<file path="config.mk">
export PLATFORM = ihp-sg13g2
export DESIGN_NAME = mos_switch_arbiter
export DESIGN_NICKNAME = d
export VERILOG_FILES = /design/src/rtl/mos_switch_arbiter.sv
export SDC_FILE = /design/constraint.sdc
export NUM_CORES = 1
export LEC_CHECK = 0
export BUFFER_PORTS_ARGS = -buffer_cell sg13g2_buf_2
export CAP_MARGIN = 20
export CELL_PAD_IN_SITES_DETAIL_PLACEMENT = 2
export CELL_PAD_IN_SITES_GLOBAL_PLACEMENT = 2
export CORE_UTILIZATION = 34
export CTS_CLUSTER_DIAMETER = 50
export DETAILED_ROUTE_END_ITERATION = 6
export PLACE_DENSITY = 0.9
export SLEW_MARGIN = 0
export SYNTH_ARGS = -nofsm -noshare
export SYNTH_HDL_FRONTEND = slang
export SYNTH_SLANG_ARGS = --single-unit
</file>
<file path="constraint.sdc">
create_clock -name clk -period 1.3 [get_ports clk]
set_input_delay 0.065 -clock clk [delete_from_list [all_inputs] [get_ports clk]]
set_output_delay 0.065 -clock clk [all_outputs]
set_load 0.05 [all_outputs]
</file>
<file path="src/rtl/mos_switch_arbiter.sv">
`default_nettype none
// mos_switch_arbiter: round-robin owner of a shared net through NMOS/PMOS pass pairs,
// with break-before-make dead time and a hold limit. Rev 1.0
module mos_switch_arbiter #(
  parameter int N           = 4,
  parameter int DEAD_CYCLES = 2,
  parameter int MAX_HOLD    = 8
) (
  input  logic                 clk,
  input  logic                 rst,
  input  logic [N-1:0]         req,
  output logic [N-1:0]         gate_n,
  output logic [N-1:0]         gate_p,
  output logic [$clog2(N)-1:0] grant_id,
  output logic                 busy,
  output logic                 hold_expired
);

  localparam int IW = $clog2(N);
  localparam int DW = (DEAD_CYCLES > 1) ? $clog2(DEAD_CYCLES) : 1;
  localparam int HW = (MAX_HOLD > 1) ? $clog2(MAX_HOLD) : 1;

  typedef enum logic [1:0] {
    S_IDLE = 2'd0,
    S_DEAD = 2'd1,
    S_ON   = 2'd2
  } state_t;

  state_t        state;
  logic [IW-1:0] winner;
  logic [IW-1:0] ptr;
  logic [IW-1:0] next_win;
  logic [DW-1:0] dcnt;
  logic [HW-1:0] hcnt;
  logic          hexp;

  logic          found;
  logic [IW:0]   sum;
  logic [IW-1:0] idx;

  // First requester above ptr, wrapping; the previous owner is checked last.
  always_comb begin
    next_win = '0;
    found    = 1'b0;
    sum      = '0;
    idx      = '0;
    for (int k = 1; k <= N; k++) begin
      sum = {1'b0, ptr} + (IW+1)'(k);
      if (sum >= (IW+1)'(N)) sum = sum - (IW+1)'(N);
      idx = sum[IW-1:0];
      if (!found && req[idx]) begin
        next_win = idx;
        found    = 1'b1;
      end
    end
  end

  always_ff @(posedge clk) begin
    if (rst) begin
      state  <= S_IDLE;
      winner <= '0;
      ptr    <= IW'(N-1);
      dcnt   <= '0;
      hcnt   <= '0;
      hexp   <= 1'b0;
    end else begin
      hexp <= 1'b0;
      case (state)
        S_IDLE: begin
          if (req != '0) begin
            winner <= next_win;
            dcnt   <= '0;
            state  <= S_DEAD;
          end
        end
        S_DEAD: begin
          if (!req[winner]) begin
            state <= S_IDLE;
          end else if (dcnt == DW'(DEAD_CYCLES-1)) begin
            hcnt  <= '0;
            state <= S_ON;
          end else begin
            dcnt <= dcnt + 1'b1;
          end
        end
        S_ON: begin
          if (!req[winner]) begin
            ptr   <= winner;
            state <= S_IDLE;
          end else if (hcnt == HW'(MAX_HOLD-1)) begin
            ptr   <= winner;
            hexp  <= 1'b1;
            state <= S_IDLE;
          end else begin
            hcnt <= hcnt + 1'b1;
          end
        end
        default: state <= S_IDLE;
      endcase
    end
  end

  // Gates are a pure decode of registered state, so no switch can close outside ON.
  always_comb begin
    gate_n = '0;
    if (state == S_ON) gate_n[winner] = 1'b1;
  end

  assign gate_p       = ~gate_n;
  assign grant_id     = winner;
  assign busy         = (state != S_IDLE);
  assign hold_expired = hexp;

endmodule
`default_nettype wire

</file>
* Yosys cells after proc, flatten, opt, wreduce, memory -nomap -nowiden *
Index checks and enable logic that the tools add are counted.

cells by class
  $add $sub $neg = 10
  $lt $le $gt $ge = 10
  eq/ne operators = 11
  multiplexer cells = 42
  bitwise logic cells = 3
  reduce and logical (&&, ||, !) cells = 18

operators with widths
  kind                 count
  $mux 2               15
  $lt 2x3->1 const B   5
  $mux 1               13
  $ge 3x3->1 const B   4
  $mux 3               4
  $bmux 1 s2           5
  $ne 2x2->1 const B   5
  $sub 2x1->2 const B  4
  $add 2x2->3 const B  2
  $ne 3x3->1 const B   2
  $pmux 2 s3           1
  $pmux 3 s2           1
  $reduce_and 3->1     2
  $reduce_bool 2->1    3
  $reduce_and 5->1     1
  $logic_and 1x1->1    4
  $mux 4               1
  $not 4->4            1
  $reduce_and 2->1     2
  $reduce_bool 4->1    1
  $add 2x1->3 const B  1
  $add 2x3->3 const B  1
  $add 3x1->3 const B  1
  $eq 3x3->1 const B   1
  other kinds (11)     14

word-level totals
  bits in registers = 11
  bits of input ports = 6
  output and inout port bits = 12
  word-level logic and storage cells = 100

* Longest topological paths before layout *
Gate-level depths: netlist of run 1.

  depth after elaboration = 15
  mapped depth = 5
  mapped depth without buffers = 4

* Least setup slack after synthesis of run 1 *
No wires, ideal clock.

  path kind = reg-to-output
  start point = register winner[1], in the netlist grant_id[1]
  end point = output gate_p[2]
  data arrival time = 1.417 ns
  required time = 1.235 ns
  path slack = -0.182 ns
  cell stages (with the launch flop) = 4
  path buffers = 0
  cells stage by stage = dfrbpq_1 inv_1 nor3_1 inv_1

on the way
  longest elaborated chain between the ends = 6
  elaborated cells on any way between the ends = 7
  those cells by class = 2 x order compare; 3 x mux; 1 x bitwise; 1 x reduce/logical

RTL lines
  element                                                         RTL line  text
  start, declared                                                 30        logic [IW-1:0] winner;
  start signal, assigned                                          71        winner <= next_win;
  $lt 2x3->1 (implied by the code) or $ge 2x1->1 (tied branches)  106       if (state == S_ON) gate_n[winner] = 1'b1;
  $logic_and 1x1->1 (implied by the code)                         106
  $mux 1 (implied by the code)                                    106
  $demux 1 s2 *                                                   106
  $mux 4 *                                                        106
  net gate_n[2]                                                   12        output logic [N-1:0] gate_n,
  $not 4->4 *                                                     109       assign gate_p = ~gate_n;
  end, declared                                                   13        output logic [N-1:0] gate_p,

Mark *: on every way through the listed nets, which the timed path passes. The rest lies on a longest branch.

* Worst setup path in the final report of run 1 *
  start point = register state[0]
  end point = output gate_p[3]

on the way
  longest elaborated chain between the ends = 3

RTL lines
  element                 RTL line  text
  start, declared         29        state_t state;
  start signal, assigned  60        state <= S_IDLE;
  start signal, assigned  73        state <= S_DEAD;
  start signal, assigned  78        state <= S_IDLE;
  $eq 2x2->1              106
  $mux 4                  106
  $not 4->4               109

Every way passes these cells.

==> results of run 1 <==
-- final timing paths --
| kind | end | slack (ns) |
|---|---|---|
| worst max register to register | ptr[0] | 0.26 |
| worst max-delay path | gate_p[3] | 0.13 |
| worst min register to register | dcnt | 0.35 |
| worst min-delay path | grant_id[1] | 0.05 |
-- per-layer routing --
metal | track usage (%) | vias up | part of all wire, %
Metal5 | 0 | - | 0
Metal4 | 0 | 0 | 0.064
Metal3 | 5.791 | 2 | 33
Metal2 | 15.24 | 310 | 66
Metal1 | - | 370 | -
-- final cells by class --
cell class / count / share of cell area (%)
multi-input cells: 64 / 43.78
flip-flops and latches: 11 / 34.22
repair buffers: 19 / 10.71
tie cells: 11 / 5.069
inverters: 12 / 4.147
clock buffers: 3 / 1.728
clock inverters: 1 / 0.3456
-- critical path, stage by stage (launching register included) --
cell and delay [ns]:
dfrbpq_1 0.25, nand2b_1 0.24, nor2_1 0.13, and2_1 0.13
inv_1 0.03, buf_2 0.13
-- flip-flops by register name, summed over array words and instances (netlist names) --
register      count
hcnt              3
grant_id          2
dcnt              1
hold_expired      1
state             2
ptr               2
-- cells in the mapped netlist, types with 3 or more instances --
| master | count |
|---|---|
| inv_1 | 12 |
| a21oi_1 | 7 |
| nand4_1 | 3 |
| nor2b_1 | 3 |
| or2_1 | 4 |
| nand2_1 | 4 |
| nand2b_1 | 3 |
| o21ai_1 | 8 |
| dfrbpq_1 | 11 |
| a21o_1 | 4 |
| nor4_1 | 3 |
| nor2_1 | 6 |
| nor3_1 | 4 |
-- report_power, final --
part	switching, mW	internal, mW	total, mW
Clock	0.0803	0.0487	0.129
Sequential	0.0104	0.455	0.465
Combinational	0.0570	0.0379	0.0949
Total	0.148	0.542	0.689
-- cell families after synthesis --
group | synth area share, %
other | 0.5391
AND/OR/NAND/NOR | 26.95
AO/OA/AOI/OAI | 16.04
buffers and inverters | 9.299
flip-flops | 40.03
multiplexers | 7.143
==> flow_metrics.py, run 1 <==
metrics = {
    "run_status": {
        "outcome": "finished clean",
    },
    "floorplan": {
        "die_w_um": 97.93,
        "taps": 0,
        "initial_utilization_pct": 35.67,
        "fp-row-count": 16,
        "ios": 18,
        "die_area_um2": 9589,
        "coreArea_um2": 3774,
        "die_h_um": 97.93,
    },
    "yosys": {
        "ys_warn_count": 1,
        "netlist_instances": 90,
        "ys_ff_latch": 11,
        "yosys.area.top_type_share_pct": 40.03,
        "synth_cell_types": 25,
        "ys_seq_area_share_pct": 40.03,
        "yosys.area.top_type": "dfrbpq_1",
        "ys_dominant_reg_cell": "dfrbpq_1",
        "syn_area_um2": 1346,
        "syn_area_per_cell_um2": 14.96,
        "synth_area_leaders": "dfrbpq_1 (40%), o21ai_1 (5.4%), inv_1 (4.9%)",
    },
    "placement": {
        "dp_slack_ns": 0.2932,
        "port_buffers": 17,
        "gp_routability_congestion": 0.4743,
        "dp_cells": 117,
        "dp_hpwl_mm": 2.527,
        "place_area_um2": 1542,
    },
    "clock_tree": {
        "cts_root_buf": "buf_2",
        "cts.sinks": 11,
        "post_cts_hold_buffer_count": 0,
        "cts_resized": 0,
        "htreeDepth": 1,
        "clkTransAtPathRegs_ns": 0.07,
        "numCtsBuffers": 3,
        "clk_latency_ns": 0.17,
        "postCtsSetupRepairBufs": 0,
        "cts_tree": "built",
        "clockBufferDepth": 2,
    },
    "setup_path": {
        "crit_path_start_kind": "flip-flop",
        "arrival_ns": 1.10,
        "critical_path_required_ns": 1.24,
        "path_class": "reg -> out",
        "crit_fanout": 7,
        "worstSetupEndpointType": "output port",
        "rr_worst_depth": 4,
        "crit_start": "state[0]",
        "r2r-start": "grant_id[0]",
    },
    "run": {
        "drv_cap": 0,
    },
    "sta": {
        "drv_slew": 0,
        "fin_skew_ns": 0.003128,
        "slew_headroom_pct": 88.80,
        "period_needed_ns": 1.166,
        "setup_ws_ns": 0.1342,
        "setup_viol": 0,
        "finalSetupTns_ns": 0,
        "drv_fanout": 0,
        "fmax_mhz": 857.8,
        "period_share_pct": 89.68,
        "rsz0062_at_grt": "no",
        "finalHoldViolations": 0,
        "worst_pin_slew_ns": 0.2807,
        "hold-worst-slack_ns": 0.05120,
    },
    "detailed_routing": {
        "wl_metal2_mm": 2.081,
        "wl_metal4_um": 2,
        "wl_metal3_mm": 1.047,
        "wire_per_inst_um": 25.87,
        "antenna_left": 0,
        "wirelength_mm": 3.130,
        "initialDrtViolationCount": 62,
        "route.detailed.drc": 0,
        "viasPerCell": 5.636,
        "num_vias": 682,
        "firstDrtPassIters": 4,
    },
    "finish": {
        "multi_input_area_um2": 689.5,
        "stdcell_count": 121,
        "antenna-diode-count": 0,
        "final_nets": 128,
        "final_layout_size_suffix_gt1_share_pct": 20.66,
        "seq_area_um2": 538.9,
        "final_cell_area_um2": 1575,
        "area_delta_synth_final_pct": 16.98,
        "fillers": 279,
        "utilization_pct": 41.73,
        "final_common_cell": "buf_2",
        "layout_common_cells": "buf_2 (20), inv_1 (13), dfrbpq_1 (11), tiehi (11), o21ai_1 (8)",
    },
    "global_route": {
        "grt_pass1_vias": 722,
        "track_usage_pct": 4.934,
        "grt_pass1_wl_mm": 4.968,
        "grt_overflow": 0,
        "antenna_found_initial": 0,
        "grt_max_degree": 9,
    },
    "hold_path": {
        "hp-start": "rst",
        "hp-class": "in -> reg",
        "holdPathStages": 2,
    },
    "pwr": {
        "p_leak_nw": 136.8,
        "vdd_drop_max_mv": 1.887,
        "finalPower_mw": 0.6893,
        "p_per_area_nw_per_um2": 437.7,
    },
}
No activity file was read; power rests on OpenSTA's default activity.
==> run 2: changes to the inputs <==
Settings changed: CORE_UTILIZATION 34 to 35, CTS_BUF_LIST from default to sg13g2_buf_8, PLACE_DENSITY 0.9 to 0.92.
==> flow_metrics.py, run 2 (same netlist as run 1, synthesis figures left out) <==
metrics = {
    "sta": {
        "worst_pin_slew_ns": 0.2885,
        "slew_headroom_pct": 88.49,
        "finalSetupTns_ns": 0,
        "fin_skew_ns": 0.001282,
        "rsz0062_at_grt": "no",
        "period_share_pct": 89.25,
        "drv_fanout": 0,
        "setup_viol": 0,
        "finalHoldViolations": 0,
        "drv_slew": 0,
        "period_needed_ns": 1.160,
        "fmax_mhz": 861.9,
    },
    "setup_path": {
        "rr_worst_depth": 4,
        "crit_fanout": 7,
        "critical_path_required_ns": 1.24,
        "rrSetupSlack_ns": 0.23,
        "arrival_ns": 1.10,
        "r2r-start": "grant_id[0]",
        "worstSetupEndpointType": "output port",
        "crit_path_start_kind": "flip-flop",
        "timing.rr.end": "ptr[1]",
        "endpoint": "gate_p[3]",
        "crit_start": "state[0]",
        "path_class": "reg -> out",
    },
    "global_route": {
        "antenna_found_initial": 0,
        "grt_overflow": 0,
        "use_metal4_pct": 0,
        "use_metal3_pct": 6.316,
        "track_usage_pct": 5.597,
        "grt_pass1_wl_mm": 5.522,
        "grt_max_degree": 9,
        "metal2_usage_pct": 17.71,
        "grt_pass1_vias": 760,
        "busiest_layer": "Metal2",
    },
    "finish": {
        "final_common_cell": "buf_2",
        "layout_common_cells": "buf_2 (17), inv_1 (13), dfrbpq_1 (11), tiehi (11), o21ai_1 (8)",
        "largest_reg_flops": 3,
        "antenna-diode-count": 0,
        "utilization_pct": 43.55,
        "top_register": "hcnt",
        "final_nets": 128,
        "final_layout_size_suffix_gt1_share_pct": 20.66,
        "area_delta_synth_final_pct": 20.22,
    },
    "hold_path": {
        "hp-class": "in -> reg",
    },
    "clock_tree": {
        "cts_resized": 0,
        "clockBufferDepth": 2,
        "clkTransAtPathRegs_ns": 0.03,
        "cts_tree": "built",
        "clk_latency_ns": 0.13,
        "postCtsSetupRepairBufs": 0,
        "post_cts_hold_buffer_count": 0,
        "numCtsBuffers": 3,
        "cts.sinks": 11,
        "cts_root_buf": "buf_8",
        "htreeDepth": 1,
    },
    "detailed_routing": {
        "wire_per_inst_um": 28.74,
        "firstDrtPassIters": 4,
        "antenna_left": 0,
        "route.detailed.drc": 0,
        "initialDrtViolationCount": 37,
        "viasPerCell": 6.000,
        "num_vias": 726,
        "wirelength_mm": 3.478,
    },
    "pwr": {
        "vdd_drop_max_mv": 9.619,
        "finalPower_mw": 0.8359,
        "p_per_area_nw_per_um2": 516.5,
        "p_leak_nw": 132.0,
    },
    "floorplan": {
        "die_area_um2": 9413,
        "die_w_um": 97.02,
        "die_h_um": 97.02,
        "initial_utilization_pct": 36.23,
        "fp-row-count": 16,
        "taps": 0,
        "ios": 18,
        "coreArea_um2": 3716,
    },
    "run_status": {
        "outcome": "finished clean",
    },
    "run": {
        "drv_cap": 0,
    },
    "placement": {
        "gp_routability_congestion": 0.4794,
        "dp_hpwl_mm": 2.661,
        "port_buffers": 17,
    },
}
[run 2: changes by cell type in the layout (fill, tap and decap cells not counted)]
cell,before,now
buf_8,0,3
buf_2,20,17
[run 2: how the worst min path moves through the flow]
stage	start	to	slack, ns	depth (start not counted)
2_1_floorplan	rst	grant_id[1]	0.22	2
3_3_place_gp	rst	grant_id[1]	0.25	2
3_5_place_dp	rst	grant_id[1]	0.25	2
4_1_cts	rst	grant_id[1]	0.12	2
5_1_grt	rst	grant_id[1]	0.12	2
6_report	rst	grant_id[1]	0.12	2
[run 2: power by group]
part,switching [mW],internal (mW)
sequential,0.0108,0.460
combinational,0.0601,0.0380
clock,0.0941,0.172
[run 2: layout make-up]
type	instances	area, um2
timing repair buffer	19	168.7
tie	11	79.83
multi-input combinational	64	689.5
clock inverter	1	5.443
clock buffer	3	70.76
sequential	11	538.9
fill	273	2097
inverter	12	65.32
[run 2: layer usage]
metal	vias to the layer above	wire length [um]
Metal3	10	1207
Metal5	-	0
Metal2	344	2247
Metal4	0	23
Metal1	372	-
[run 2: worst max-delay path, stage by stage (launching register included)]
cell      delay (ns)
dfrbpq_1        0.23
nand2b_1        0.24
nor2_1          0.18
and2_1          0.14
inv_1           0.04
buf_2           0.13
[run 2: through the flow]
| stage | area, um2 | instances | hold WS, ns | setup WS, ns |
|---|---|---|---|---|
| 6_report | 1618 | 121 | 0.1211 | 0.1398 |
| 5_1_grt | 1618 | 121 | 0.1239 | 0.06623 |
| 4_1_cts | 1618 | 121 | 0.1164 | 0.1503 |
| 3_5_place_dp | 1542 | 117 | 0.2496 | 0.2512 |
| 3_3_place_gp | 1542 | 117 | 0.2510 | 0.3350 |
| 2_1_floorplan | 1433 | 100 | 0.2158 | 0.1247 |
==> run 3: changes to the inputs <==
Settings changed: CORE_AREA from default to 18 18 81 84, CORE_UTILIZATION 35 to default, DIE_AREA from default to 0 0 99 102, PLACE_DENSITY 0.92 to 0.91.
Clock period 1.3 ns to 1.5 ns, I/O delays scaled along.
==> flow_metrics.py, run 3 (same netlist as run 1, synthesis figures left out) <==
metrics = {
    "run_status": {
        "outcome": "finished clean",
    },
    "pwr": {
        "vdd_drop_max_mv": 2.912,
        "p_comb_share_pct": 11.4,
        "pwr-share-seq_pct": 57.1,
        "p_int_mw": 0.5813,
        "clock_power_share_pct": 31.5,
        "p_leak_nw": 151.6,
        "p_per_area_nw_per_um2": 444.8,
        "p_switching_mw": 0.1320,
        "switching_share_pct": 18.50,
    },
    "global_route": {
        "grt_overflow": 0,
        "grt_pass1_wl_mm": 4.960,
        "track_usage_pct": 4.568,
        "grt_pass1_vias": 761,
        "grt_max_degree": 9,
        "antenna_found_initial": 0,
    },
    "finish": {
        "antenna-diode-count": 0,
        "fillers": 289,
        "top_register": "hcnt",
        "largest_reg_flops": 3,
        "final_common_cell": "buf_2",
        "layout_common_cells": "buf_2 (17), inv_1 (13), dfrbpq_1 (11), tiehi (11), o21ai_1 (8)",
        "utilization_pct": 40.00,
        "final_layout_size_suffix_gt1_share_pct": 19.01,
        "final_nets": 128,
        "area_delta_synth_final_pct": 19.14,
        "final_cell_area_um2": 1604,
    },
    "sta": {
        "setup_ws_ns": 0.4134,
        "period_share_pct": 72.44,
        "finalHoldViolations": 0,
        "period_needed_ns": 1.087,
        "worst_pin_slew_ns": 0.2797,
        "setup_viol": 0,
        "drv_fanout": 0,
        "fmax_mhz": 920.3,
        "drv_slew": 0,
        "slew_headroom_pct": 88.84,
        "fin_skew_ns": 0.003016,
        "finalSetupTns_ns": 0,
        "rsz0062_at_grt": "no",
    },
    "clock_tree": {
        "clk_latency_ns": 0.13,
        "numCtsBuffers": 3,
        "clkTransAtPathRegs_ns": 0.03,
        "cts.sinks": 11,
        "clockBufferDepth": 2,
        "htreeDepth": 1,
        "cts_resized": 0,
        "postCtsSetupRepairBufs": 0,
        "cts_tree": "built",
        "post_cts_hold_buffer_count": 0,
        "cts_root_buf": "buf_8",
    },
    "detailed_routing": {
        "antenna_left": 0,
        "initialDrtViolationCount": 21,
        "wirelength_mm": 3.070,
        "num_vias": 692,
        "firstDrtPassIters": 4,
        "route.detailed.drc": 0,
        "viasPerCell": 5.719,
        "wire_per_inst_um": 25.37,
    },
    "placement": {
        "dp_slack_ns": 0.4861,
        "dp_hpwl_mm": 2.468,
        "port_buffers": 17,
        "place_area_um2": 1528,
        "gp_routability_congestion": 0.4966,
    },
    "setup_path": {
        "cp_cell_sequence": "nand2b_1, nor2_1, and2_1, inv_1, buf_2",
        "timing.rr.end": "hcnt[2]",
        "critPathMaxStageDelay_ns": 0.23,
        "path_class": "reg -> out",
        "r2r-start": "grant_id[0]",
        "crit_path_start_kind": "flip-flop",
        "slowest_stage": "dfrbpq_1",
        "critical_path_required_ns": 1.42,
        "crit_fanout": 7,
        "cp_top_family": "simple AND/OR/NAND/NOR gates",
        "arrival_ns": 1.01,
        "rrSetupSlack_ns": 0.48,
        "path_buf_inv": 2,
        "worstSetupEndpointType": "output port",
        "rr_worst_depth": 3,
    },
    "floorplan": {
        "taps": 0,
        "die_area_um2": 10100,
        "ios": 18,
        "coreArea_um2": 4010,
        "die_h_um": 102,
        "initial_utilization_pct": 33.57,
        "fp-row-count": 17,
        "die_w_um": 99,
    },
    "hold_path": {
        "hp-class": "in -> reg",
        "holdPathStages": 3,
        "holdPathEnd": "ptr[1]",
        "hp-start": "rst",
    },
    "run": {
        "drv_cap": 0,
    },
}
run 3: cell count changes in the layout (fill, tap and decap cells not counted):
cell    before  now
nor3_1       2    4
nor3_2       2    0
run 3: how the worst max path moves through the flow:
stage | startpoint | endpoint | slack, ns | cells after the start
after floorplan | grant_id[1] | gate_p[2] | 0.008 | 3
after global placement | grant_id[0] | hcnt[2] | 0.55 | 3
after detailed placement | grant_id[0] | hcnt[2] | 0.49 | 3
after CTS | state[0] | gate_p[3] | 0.41 | 5
after global routing | state[0] | gate_p[3] | 0.32 | 5
final | state[0] | gate_p[3] | 0.41 | 5
run 3: power groups by stage:
stage | registers, mW | logic [mW] | clock network, mW
final | 0.408 | 0.0810 | 0.225
after CTS | 0.408 | 0.0817 | 0.231
after global routing | 0.408 | 0.0890 | 0.246
after floorplan | 0.414 | 0.0636 | 0
after global placement | 0.410 | 0.0784 | 0
after detailed placement | 0.411 | 0.0813 | 0
run 3: through the flow:
step / hold WS, ns / total power [mW] / std cells
global route: 0.2245 / 0.7430 / 121
floorplan: 0.2258 / 0.4779 / 100
detailed placement: 0.3233 / 0.4920 / 117
CTS: 0.2017 / 0.7200 / 121
global placement: 0.3191 / 0.4886 / 117
finish: 0.2106 / 0.7134 / 121
run 3: worst min-delay path, delay by kind of cell:
kind | cells | cell delay [ns]
AOI/OAI and AO/OA | 2 | 0.13
buffers and inverters | 1 | 0.07
run 3: cell type report:
class / instances / area, um2 / share of cell area (%)
Inverter: 12 / 65.32 / 4.072
Clock inverter: 1 / 5.443 / 0.3394
Multi-Input combinational cell: 64 / 675.0 / 42.08
Clock buffer: 3 / 70.76 / 4.412
Timing Repair Buffer: 19 / 168.7 / 10.52
Tie cell: 11 / 79.83 / 4.977
Sequential cell: 11 / 538.9 / 33.60
run 3: routing by layer:
layer	GRT usage [%]	share of wire [%]	routed length (um)
Metal2	12.74	61	1869
Metal3	6.206	36	1118
Metal5	0	0	0
Metal4	0	2.6	81
